===== src/rtl/fetch_unit.sv =====
// Instruction-fetch front end: PC, single-outstanding imem requests and a small
// prefetch queue presenting {pc, instruction} to the ID stage.
module fetch_unit #(
  parameter int unsigned         WORD_LEN = 32,
  parameter logic [WORD_LEN-1:0] RESET_PC = '0,
  parameter int unsigned         QDEPTH   = 2,
  parameter int unsigned         PC_INC   = 4
) (
  input  logic                clk,
  input  logic                rst,
  input  logic                freeze,
  input  logic                br_taken,
  input  logic [WORD_LEN-1:0] br_target,
  output logic                imem_req,
  output logic [WORD_LEN-1:0] imem_addr,
  input  logic                imem_ack,
  input  logic [WORD_LEN-1:0] imem_rdata,
  output logic                if_valid,
  output logic [WORD_LEN-1:0] if_pc,
  output logic [WORD_LEN-1:0] if_instruction
);

  localparam int unsigned PtrW = (QDEPTH > 1) ? $clog2(QDEPTH) : 1;
  localparam int unsigned CntW = $clog2(QDEPTH + 1);

  localparam logic [1:0] StIdle = 2'd0;
  localparam logic [1:0] StWait = 2'd1;
  localparam logic [1:0] StDrop = 2'd2;

  logic [1:0]          state_q, state_d;
  logic [WORD_LEN-1:0] fetch_pc_q, fetch_pc_d;
  logic [WORD_LEN-1:0] addr_q, addr_d;
  logic [CntW-1:0]     count_q, count_d;
  logic [PtrW-1:0]     head_q, head_d;
  logic [PtrW-1:0]     tail_q, tail_d;
  logic [WORD_LEN-1:0] pc_mem_q    [QDEPTH];
  logic [WORD_LEN-1:0] instr_mem_q [QDEPTH];
  logic                push, pop;

  always_comb begin
    pop  = (count_q != '0) && !freeze && !br_taken;
    push = (state_q == StWait) && imem_ack && !br_taken;

    head_d     = head_q;
    tail_d     = tail_q;
    count_d    = count_q;
    fetch_pc_d = fetch_pc_q;

    if (br_taken) begin
      // Flush: an empty queue is any position with head == tail.
      head_d     = tail_q;
      count_d    = '0;
      fetch_pc_d = br_target;
    end else begin
      if (pop)  head_d = head_q + PtrW'(1);
      if (push) tail_d = tail_q + PtrW'(1);
      count_d = count_q + CntW'(push) - CntW'(pop);
      if (push) fetch_pc_d = fetch_pc_q + WORD_LEN'(PC_INC);
    end

    state_d = state_q;
    case (state_q)
      StIdle: begin
        if (count_d < CntW'(QDEPTH)) state_d = StWait;
      end
      StWait: begin
        if (imem_ack) begin
          state_d = (!br_taken && (count_d < CntW'(QDEPTH))) ? StWait : StIdle;
        end else if (br_taken) begin
          state_d = StDrop;
        end
      end
      StDrop: begin
        if (imem_ack) state_d = StIdle;
      end
      default: state_d = StIdle;
    endcase

    // The address only moves when no transaction is in flight, so a redirect
    // in DROP leaves the stale request's address untouched until its ack.
    addr_d = ((state_q == StIdle) || imem_ack) ? fetch_pc_d : addr_q;
  end

  always_ff @(posedge clk or posedge rst) begin
    if (rst) begin
      state_q    <= StIdle;
      fetch_pc_q <= RESET_PC;
      addr_q     <= RESET_PC;
      count_q    <= '0;
      head_q     <= '0;
      tail_q     <= '0;
    end else begin
      state_q    <= state_d;
      fetch_pc_q <= fetch_pc_d;
      addr_q     <= addr_d;
      count_q    <= count_d;
      head_q     <= head_d;
      tail_q     <= tail_d;
    end
  end

  always_ff @(posedge clk) begin
    if (push) begin
      pc_mem_q[tail_q]    <= fetch_pc_q;
      instr_mem_q[tail_q] <= imem_rdata;
    end
  end

  always_comb begin
    imem_req       = (state_q != StIdle);
    imem_addr      = addr_q;
    if_valid       = (count_q != '0);
    if_pc          = if_valid ? pc_mem_q[head_q] : '0;
    if_instruction = if_valid ? instr_mem_q[head_q] : '0;
  end

endmodule


===== config.mk =====
export PLATFORM = ihp-sg13g2
export DESIGN_NAME = fetch_unit
export DESIGN_NICKNAME = d
export VERILOG_FILES = /design/src/rtl/fetch_unit.sv
export SDC_FILE = /design/constraint.sdc
export NUM_CORES = 1
export LEC_CHECK = 0
export BUFFER_PORTS_ARGS = -buffer_cell sg13g2_buf_2
export CORE_UTILIZATION = 40
export DETAILED_ROUTE_END_ITERATION = 6
export PLACE_DENSITY = 0.72
export SLEW_MARGIN = 20
export SYNTH_ARGS = -nofsm -noshare
export SYNTH_HDL_FRONTEND = slang
export SYNTH_SLANG_ARGS = --single-unit

===== constraint.sdc =====
create_clock -name clk -period 3.7 [get_ports clk]
set_input_delay 0.555 -clock clk [delete_from_list [all_inputs] [get_ports clk]]
set_output_delay 0.555 -clock clk [all_outputs]
set_load 0.01 [all_outputs]

==> results.json, run 1 <==
{
  "muxShareOfSynthArea": 0.154,
  "drt_iter0_markers": 266,
  "clock-sinks": 198,
  "synth_xor_area_frac": 0.0192,
  "cts_max_level": 5,
  "cts.clk_slew.worst_paths_ns": 0.03,
  "synth_compound_area_frac": 0.0746,
  "crit_path_end_kind": "primary output",
  "fin_area_sq_um": 21300,
  "syn_inst": 896,
  "synth_area_leader_cell": "dfrbpq_1",
  "timing.final.crit_share": 0.628,
  "drive_above_1_share": 0.178,
  "core_area_sq_um": 42500,
  "die_area_sq_um": 59300,
  "fin_cells": 1244,
  "placed_cells": 1189,
  "ir_drop_uv": 14200,
  "synth_seq_cells": 198,
  "postCtsHoldBufs": 0,
  "critical_path_class": "reg -> out",
  "synth_common_cells": "198 x dfrbpq_1, 146 x mux2_1, 101 x nand2_1, 91 x a21oi_1, 71 x nand2b_1",
  "synth_area_leaders": "dfrbpq_1 56%, mux2_1 15%, a21oi_1 4.7%",
  "clk_path_buf_depth": 3,
  "synthFlopType": "dfrbpq_1",
  "totalWireLength_um": 35600,
  "status": "complete, but fails checks",
  "synth_top_area_share": 0.557,
  "io_buffers": 166,
  "route.detailed.drc": 0,
  "cp.required_ns": 3.14,
  "dr_total_vias": 7120,
  "fmax_mhz": 430,
  "grt_pass1_vias": 7705,
  "syn_to_final_growth_pct": 22.2,
  "layout.nets": 1309,
  "grt_use_total": 0.0788,
  "powerDensity_nw_per_um2": 356,
  "root_buffer": "buf_8",
  "gr-total-overflow": 0,
  "rsz0062_at_grt": "false",
  "die_w_um": 244,
  "drv_cap": 0,
  "drt-wirelength-per-cell_um": 28.6,
  "post_cts_resized": 0,
  "placedInstanceArea_sq_um": 19700,
  "start_kind": "register",
  "drv_fanout": 1,
  "ys_seq_area_frac": 0.557,
  "synth_comb_area_leader": "multiplexers",
  "routabilityCongestion": 0.505,
  "cts_tree": "done",
  "cp_max_fo": 8,
  "nWellTaps": 0,
  "setup_tns_ns": 0,
  "synth-simple-area-share": 0.146,
  "clock_skew_ns": 0.00545,
  "hpwlAfterDp_um": 27800,
  "hold_path.class": "reg -> reg",
  "dieHeight_um": 244,
  "postCtsSetupRepairBufs": 0,
  "drtAntennaViolNets": 0,
  "slew_headroom": 0.820,
  "grt_max_degree": 17,
  "fin_crit_ns": 2.32,
  "synth_cell_types": 35,
  "synth.most_common_cell": "dfrbpq_1",
  "worst_slew_pin_slew_ns": 0.451,
  "p_leak_nw": 1470,
  "grt_first_pass_wirelength_um": 53600,
  "cts_buffers": 49,
  "initial_utilization": 0.409,
  "antenna_cells": 0,
  "clock_latency_ns": 0.37,
  "rows": 54,
  "arrival_ns": 1.77,
  "antenna_found_initial": 0,
  "final-hold-violation-count": 0,
  "via_per_inst": 5.72,
  "netlist_area_sq_um": 17400,
  "failed_checks": "max-fanout violations",
  "drv_slew": 0,
  "syn_avg_cell_area_sq_um": 19.4,
  "firstDrtPassIters": 4,
  "pin_count": 167,
  "yosysWarnings": 1,
  "setup_viol": 0
}
==> flip-flops by register name, summed over array words and instances (netlist names) <==
signal	flops
count_q	2
fetch_pc_q	32
head_q	1
imem_addr	32
instr_mem_q	64
pc_mem_q	64
state_q	2
tail_q	1
==> placed cells by master, fill, tap and decap left out, types with 26 or more instances in the layout <==
cell type | netlist | routed
a21oi_1 | 91 | 91
buf_1 | 52 | 85
buf_2 | 29 | 167
buf_8 | 2 | 33
dfrbpq_1 | 198 | 198
inv_1 | 20 | 26
mux2_1 | 146 | 146
nand2_1 | 101 | 101
nand2b_1 | 71 | 71
nor2_1 | 31 | 31
tiehi | 1 | 128
==> stage by stage <==
step / util / hold slack [ns] / power, W / worst slack, ns
finish: 0.500 / 0.300 / 0.00757 / 1.38
global route: 0.500 / 0.301 / 0.00789 / 1.17
CTS: 0.500 / 0.300 / 0.00761 / 1.31
detailed placement: 0.464 / 0.278 / 0.00564 / 1.38
global placement: 0.464 / 0.280 / 0.00559 / 1.44
floorplan: - / 0.265 / 0.00517 / 1.72
==> worst max-delay path, stage by stage (launching register included) <==
cell	delay, ns
dfrbpq_1	0.21
nor2_1	0.35
buf_1	0.30
buf_1	0.18
buf_1	0.18
a21oi_1	0.08
buf_2	0.10
==> routing by layer <==
layer   wire length (um)  part of all wire  global-route usage
Metal5                 0                 0                   0
Metal4               393             0.011             0.00125
Metal3             16600              0.47               0.134
Metal2             18600              0.52               0.184
==> logic make-up (layout without fill, tap and decap cells) <==
kind of cell | Yosys count | count (layout)
flops | 198 | 198
mux | 148 | 148
compound gates | 131 | 131
other cells | 1 | 128
xor+xnor | 23 | 23
buf+inv | 106 | 327
simple gates | 289 | 289
==> area by class of cell <==
| class | count | area, sq um |
|---|---|---|
| fill | 2378 | 21300 |
| sequential | 198 | 9700 |
| multi-input combinational | 591 | 6860 |
| timing repair buffer | 252 | 2130 |
| clock buffer | 49 | 1500 |
| tie | 128 | 929 |
| inverter | 20 | 109 |
| clock inverter | 6 | 32.7 |
==> path summary, 6_finish.rpt <==
check                      slack, ns  depth (start not counted)              startpoint                   endpoint
min reg2reg                     0.30                          1  state_q[1]$_DFFE_PP0P_     state_q[0]$_DFFE_PP0P_
min in group asynchronous       0.54                          2                     rst    fetch_pc_q[8]$_DFF_PP0_
max in group asynchronous       2.47                          5                     rst  imem_addr[28]$_DFFE_PP0P_
min                             0.30                          1  state_q[1]$_DFFE_PP0P_     state_q[0]$_DFFE_PP0P_
max reg2reg                     1.77                          7  state_q[0]$_DFFE_PP0P_  pc_mem_q[1][26]$_DFFE_PP_
max                             1.38                          6    count_q[0]$_DFF_PP0_          if_instruction[9]
==> where the power goes <==
| part | internal (W) | switching (W) |
|---|---|---|
| Clock | 0.00129 | 0.000666 |
| Sequential | 0.00395 | 0.000314 |
| Combinational | 0.000761 | 0.000588 |
| Total | 0.00600 | 0.00157 |
Power figures use the tool's default switching activity.
==> inputs of run 2 (changes only) <==
- PLACE_DENSITY: 0.72 -> 0.74
- clock period: 3.7 -> 1.9 ns (I/O delays scaled with it)
==> run 2 against run 1 <==
The run still ends with max-fanout violations unresolved. Final area rose by 1.1%. Non-clock buffer count is 18 higher. Combinational power is 99% higher. Clock-buffer cell count stayed put. Cell count is 1.4% higher. Power is 95% higher. Utilization grew 0.55 points. First-iteration DRC count is 19% higher. Critical path depth unchanged. Flip-flop and latch count stayed put. Sequential power rose by 95%. Register-to-register slack lost 1.5 ns. Critical path type unchanged. Largest cell class unchanged.
==> results.json, run 2 (synthesis results as in run 1) <==
{
  "failed_checks": "max-fanout violations",
  "drv_slew": 0,
  "hold_ws_ns": 0.0623,
  "cts_buffers": 49,
  "clk_path_buf_depth": 3,
  "reg.largest.list": "instr_mem_q x64, pc_mem_q x64",
  "fmax_mhz": 575,
  "multi_input_area_sq_um": 6860,
  "hpwlAfterDp_um": 27900,
  "dieHeight_um": 244,
  "clock-sinks": 198,
  "nFillCells": 2350,
  "clock_latency_ns": 0.37,
  "cts_max_level": 5,
  "drive_above_1_share": 0.189,
  "ff2ff_setup_slack_ns": 0.26,
  "drtAntennaViolNets": 0,
  "grt_pass1_vias": 7595,
  "arrival_ns": 1.45,
  "final-hold-violation-count": 0,
  "core_area_sq_um": 42500,
  "ir_drop_uv": 6000,
  "grt_use_total": 0.0784,
  "powerDensity_nw_per_um2": 687,
  "cp.required_ns": 1.62,
  "clock_skew_ns": 0.00504,
  "placedInstanceArea_sq_um": 20000,
  "rows": 54,
  "via_per_inst": 5.76,
  "drv_fanout": 1,
  "status": "complete, but fails checks",
  "post_cts_resized": 0,
  "routabilityCongestion": 0.521,
  "crit_family": "buffers and inverters",
  "layout.nets": 1327,
  "layout_common_cells": "198 x dfrbpq_1, 175 x buf_2, 146 x mux2_1",
  "drv_cap": 0,
  "route.detailed.drc": 0,
  "placed_cells": 1207,
  "postCtsSetupRepairBufs": 0,
  "timing.final.crit_share": 0.915,
  "setup_tns_ns": 0,
  "io_buffers": 166,
  "rsz0062_at_grt": "false",
  "postCtsHoldBufs": 0,
  "antenna_found_initial": 0,
  "fin_cells": 1262,
  "hold_end": "state_q[1]$_DFFE_PP0P_",
  "fin_util": 0.506,
  "root_buffer": "buf_8",
  "cp_num_buf_inv": 4,
  "p_leak_nw": 1450,
  "max_stage_delay_ns": 0.27,
  "grt_max_degree": 17,
  "critical_path_class": "reg -> out",
  "worstReg2RegStart": "fetch_pc_q[4]$_DFF_PP0_",
  "drt_iter0_markers": 316,
  "firstDrtPassIters": 5,
  "holdCritStartpoint": "imem_ack",
  "cts.clk_slew.worst_paths_ns": 0.03,
  "drt-wirelength-per-cell_um": 28.4,
  "cts_tree": "done",
  "regToRegEndpoint": "imem_addr[12]$_DFFE_PP0P_",
  "syn_to_final_growth_pct": 23.5,
  "critPathSlowestCell": "dfrbpq_1",
  "hold_path.class": "in -> reg",
  "start_kind": "register",
  "cp_max_fo": 8,
  "worst-r2r-cell-count": 5,
  "final_common_cell": "dfrbpq_1",
  "crit_chain": "buf_2 > buf_1 > buf_1 > nand2_1 > a21oi_1 > buf_2",
  "pin_count": 167,
  "fin_crit_ns": 1.74,
  "totalWireLength_um": 35800,
  "regArea_sq_um": 9700,
  "die_w_um": 244,
  "whs_path_depth": 2,
  "die_area_sq_um": 59300,
  "worst_slew_pin_slew_ns": 0.421,
  "slew_headroom": 0.832,
  "dr_total_vias": 7264,
  "antenna_cells": 0,
  "crit_path_end_kind": "primary output",
  "grt_first_pass_wirelength_um": 53500,
  "gr-total-overflow": 0,
  "initial_utilization": 0.409,
  "nWellTaps": 0,
  "setup_viol": 0,
  "fin_area_sq_um": 21500
}
-- run 2: changes by cell type in the layout (fill, tap and decap cells not counted), sizes merged --
cell and change:
buf +18
-- run 2: power breakdown --
group | switching, W | internal [W]
clock network | 0.00129 | 0.00251
registers | 0.000595 | 0.00769
logic | 0.00116 | 0.00153
-- run 2: final cells by class --
| cell class | count | share of cell area |
|---|---|---|
| flip-flops and latches | 198 | 0.451 |
| inverters | 20 | 0.00506 |
| clock buffers | 49 | 0.0700 |
| repair buffers | 270 | 0.110 |
| multi-input cells | 591 | 0.319 |
| tie cells | 128 | 0.0432 |
| clock inverters | 6 | 0.00152 |
-- run 2: worst max-delay path by stage --
stage / from / end / slack (ns) / cells after the start
after floorplan: rst / count_q[0]$_DFF_PP0_ / 0.19 / 1
after global placement: imem_ack / instr_mem_q[0][3]$_DFFE_PP_ / 0.22 / 7
after detailed placement: imem_ack / pc_mem_q[0][30]$_DFFE_PP_ / 0.17 / 7
after CTS: head_q$_DFFE_PP0P_ / if_pc[9] / 0.04 / 6
after global routing: head_q$_DFFE_PP0P_ / if_instruction[23] / 0.02 / 6
final: head_q$_DFFE_PP0P_ / if_pc[11] / 0.16 / 6
-- run 2: per-layer routing --
metal / track usage / vias to the layer above / wire [um]
Metal4: 0.00205 / 0 / 751
Metal3: 0.129 / 125 / 16200
Metal5: 0 / - / 0
Metal2: 0.188 / 3311 / 18800
Metal1: - / 3828 / -
-- run 2: worst reg2reg max path, delay by kind of cell (launching register included) --
| family | cells | stage delay, ns |
|---|---|---|
| AND/OR/NAND/NOR | 5 | 1.29 |
| flip-flops | 1 | 0.24 |
-- run 2: stage by stage --
stage | power (W) | setup WS (ns)
floorplan | 0.0101 | 0.186
global placement | 0.0109 | 0.222
detailed placement | 0.0110 | 0.165
CTS | 0.0149 | 0.0402
global route | 0.0154 | 0.0202
finish | 0.0148 | 0.162
==> inputs of run 3 (changes only) <==
- CORE_ASPECT_RATIO: not set -> 0.9
==> run 3 against run 2 <==
The run still ends with max-fanout violations unresolved. Largest cell class unchanged. Power decreased by 0.17%. Cell count about the same. Clock-buffer cell count unchanged.
==> results.json, run 3 (synthesis results as in run 1) <==
{
  "cts_max_level": 5,
  "hold_path.class": "in -> reg",
  "wl_metal2_um": 18400,
  "grt_use_total": 0.0778,
  "cp.required_ns": 1.62,
  "drv_cap": 0,
  "status": "complete, but fails checks",
  "p_sw_frac": 0.204,
  "nFillCells": 2338,
  "crit_chain": "buf_8 > buf_2 > buf_1 > nand2_1 > a21oi_1 > buf_2",
  "clk_path_buf_depth": 3,
  "die_w_um": 255,
  "route.detailed.drc": 0,
  "grt_pass1_vias": 7581,
  "grt_first_pass_wirelength_um": 53400,
  "p_int_w": 0.0117,
  "cp_max_fo": 8,
  "rows": 51,
  "drv_fanout": 1,
  "regArea_sq_um": 9700,
  "via_per_inst": 5.61,
  "post_cts_resized": 0,
  "layout.nets": 1328,
  "drive_above_1_share": 0.192,
  "combPwrFrac": 0.182,
  "dieHeight_um": 233,
  "arrival_ns": 1.46,
  "failed_checks": "max-fanout violations",
  "drv_slew": 0,
  "p_leak_nw": 1440,
  "postCtsSetupRepairBufs": 0,
  "wl_metal4_um": 457,
  "antenna_cells": 0,
  "fmax_mhz": 572,
  "setup_viol": 0,
  "drt-wirelength-per-cell_um": 28.0,
  "worst_slew_pin_slew_ns": 0.484,
  "cts_buffers": 49,
  "layout_common_cells": "198 x dfrbpq_1, 179 x buf_2, 146 x mux2_1",
  "gr-total-overflow": 0,
  "totalWireLength_um": 35300,
  "power_frac_seq": 0.562,
  "holdCritStartpoint": "imem_ack",
  "pin_count": 167,
  "powerDensity_nw_per_um2": 686,
  "drt_iter0_markers": 329,
  "io_buffers": 166,
  "worstReg2RegStart": "fetch_pc_q[3]$_DFF_PP0_",
  "final-hold-violation-count": 0,
  "clock_latency_ns": 0.37,
  "startpoint": "head_q$_DFFE_PP0P_",
  "nWellTaps": 0,
  "drtAntennaViolNets": 0,
  "firstDrtPassIters": 4,
  "postCtsHoldBufs": 0,
  "fin_crit_ns": 1.75,
  "ir_drop_uv": 6270,
  "max_stage_delay_ns": 0.35,
  "syn_to_final_growth_pct": 23.6,
  "start_kind": "register",
  "die_area_sq_um": 59400,
  "switching_power_w": 0.00301,
  "hpwlAfterDp_um": 27700,
  "share_clk_of_total_power": 0.256,
  "setup_tns_ns": 0,
  "routabilityCongestion": 0.530,
  "crit_path_end_kind": "primary output",
  "final_common_cell": "dfrbpq_1",
  "critical_path_class": "reg -> out",
  "reg.largest.list": "instr_mem_q x64, pc_mem_q x64",
  "place_ws_ns": 0.256,
  "setup_ws_ns": 0.150,
  "clock-sinks": 198,
  "critPathSlowestCell": "dfrbpq_1",
  "grt_max_degree": 17,
  "rsz0062_at_grt": "false",
  "dr_total_vias": 7084,
  "wl_metal3_um": 16500,
  "multi_input_area_sq_um": 6860,
  "cts.clk_slew.worst_paths_ns": 0.03,
  "antenna_found_initial": 0,
  "slew_headroom": 0.807,
  "initial_utilization": 0.412,
  "timing.final.crit_share": 0.921,
  "clock_skew_ns": 0.00965,
  "cts_tree": "done",
  "core_area_sq_um": 42300,
  "cp_common_cell": "buf_2",
  "root_buffer": "buf_8"
}
-- run 3: cell type report --
class | instances | share of cell area
Clock inverter | 6 | 0.00152
Sequential cell | 198 | 0.451
Multi-Input combinational cell | 591 | 0.319
Tie cell | 128 | 0.0432
Inverter | 20 | 0.00506
Clock buffer | 49 | 0.0699
Timing Repair Buffer | 271 | 0.110
-- run 3: critical path: cells and delay by family (launching register included) --
kind / cells / cell delay [ns]
buffers and inverters: 4 / 0.55
flip-flops: 1 / 0.35
AO/OA/AOI/OAI: 1 / 0.13
AND/OR/NAND/NOR: 1 / 0.07
-- run 3: path summary, 6_finish.rpt --
kind / slack, ns / end / depth (start not counted)
worst min-delay path: 0.06 / state_q[1]$_DFFE_PP0P_ / 2
worst max-delay path: 0.15 / if_instruction[12] / 6
min in group asynchronous: 0.30 / fetch_pc_q[9]$_DFF_PP0_ / 3
worst max register to register: 0.28 / imem_addr[22]$_DFFE_PP0P_ / 5
max in group asynchronous: 1.18 / imem_addr[19]$_DFFE_PP0P_ / 5
worst min register to register: 0.30 / state_q[0]$_DFFE_PP0P_ / 1
-- run 3: layer usage --
metal	GRT usage	part of all wire	up-vias
Metal1	-	-	3825
Metal2	0.186	0.52	3178
Metal3	0.131	0.47	81
Metal4	0	0.013	0
Metal5	0	0	-
-- run 3: power by group through the flow --
| stage | combinational [W] | clock [W] | sequential (W) |
|---|---|---|---|
| floorplan | 0.00196 | 0 | 0.00811 |
| global placement | 0.00262 | 0 | 0.00831 |
| detailed placement | 0.00269 | 0 | 0.00835 |
| CTS | 0.00271 | 0.00383 | 0.00830 |
| global route | 0.00296 | 0.00399 | 0.00842 |
| finish | 0.00269 | 0.00377 | 0.00829 |
-- run 3: through the flow --
stage | utilization | hold slack [ns] | area (sq um) | std cells | total power, W
3_3_place_gp | 0.472 | 0.286 | 20000 | 1208 | 0.0109
5_1_grt | 0.509 | 0.0483 | 21500 | 1263 | 0.0154
3_5_place_dp | 0.472 | 0.287 | 20000 | 1208 | 0.0110
4_1_cts | 0.509 | 0.0476 | 21500 | 1263 | 0.0148
2_1_floorplan | - | 0.265 | 18300 | 1023 | 0.0101
6_report | 0.509 | 0.0589 | 21500 | 1263 | 0.0148
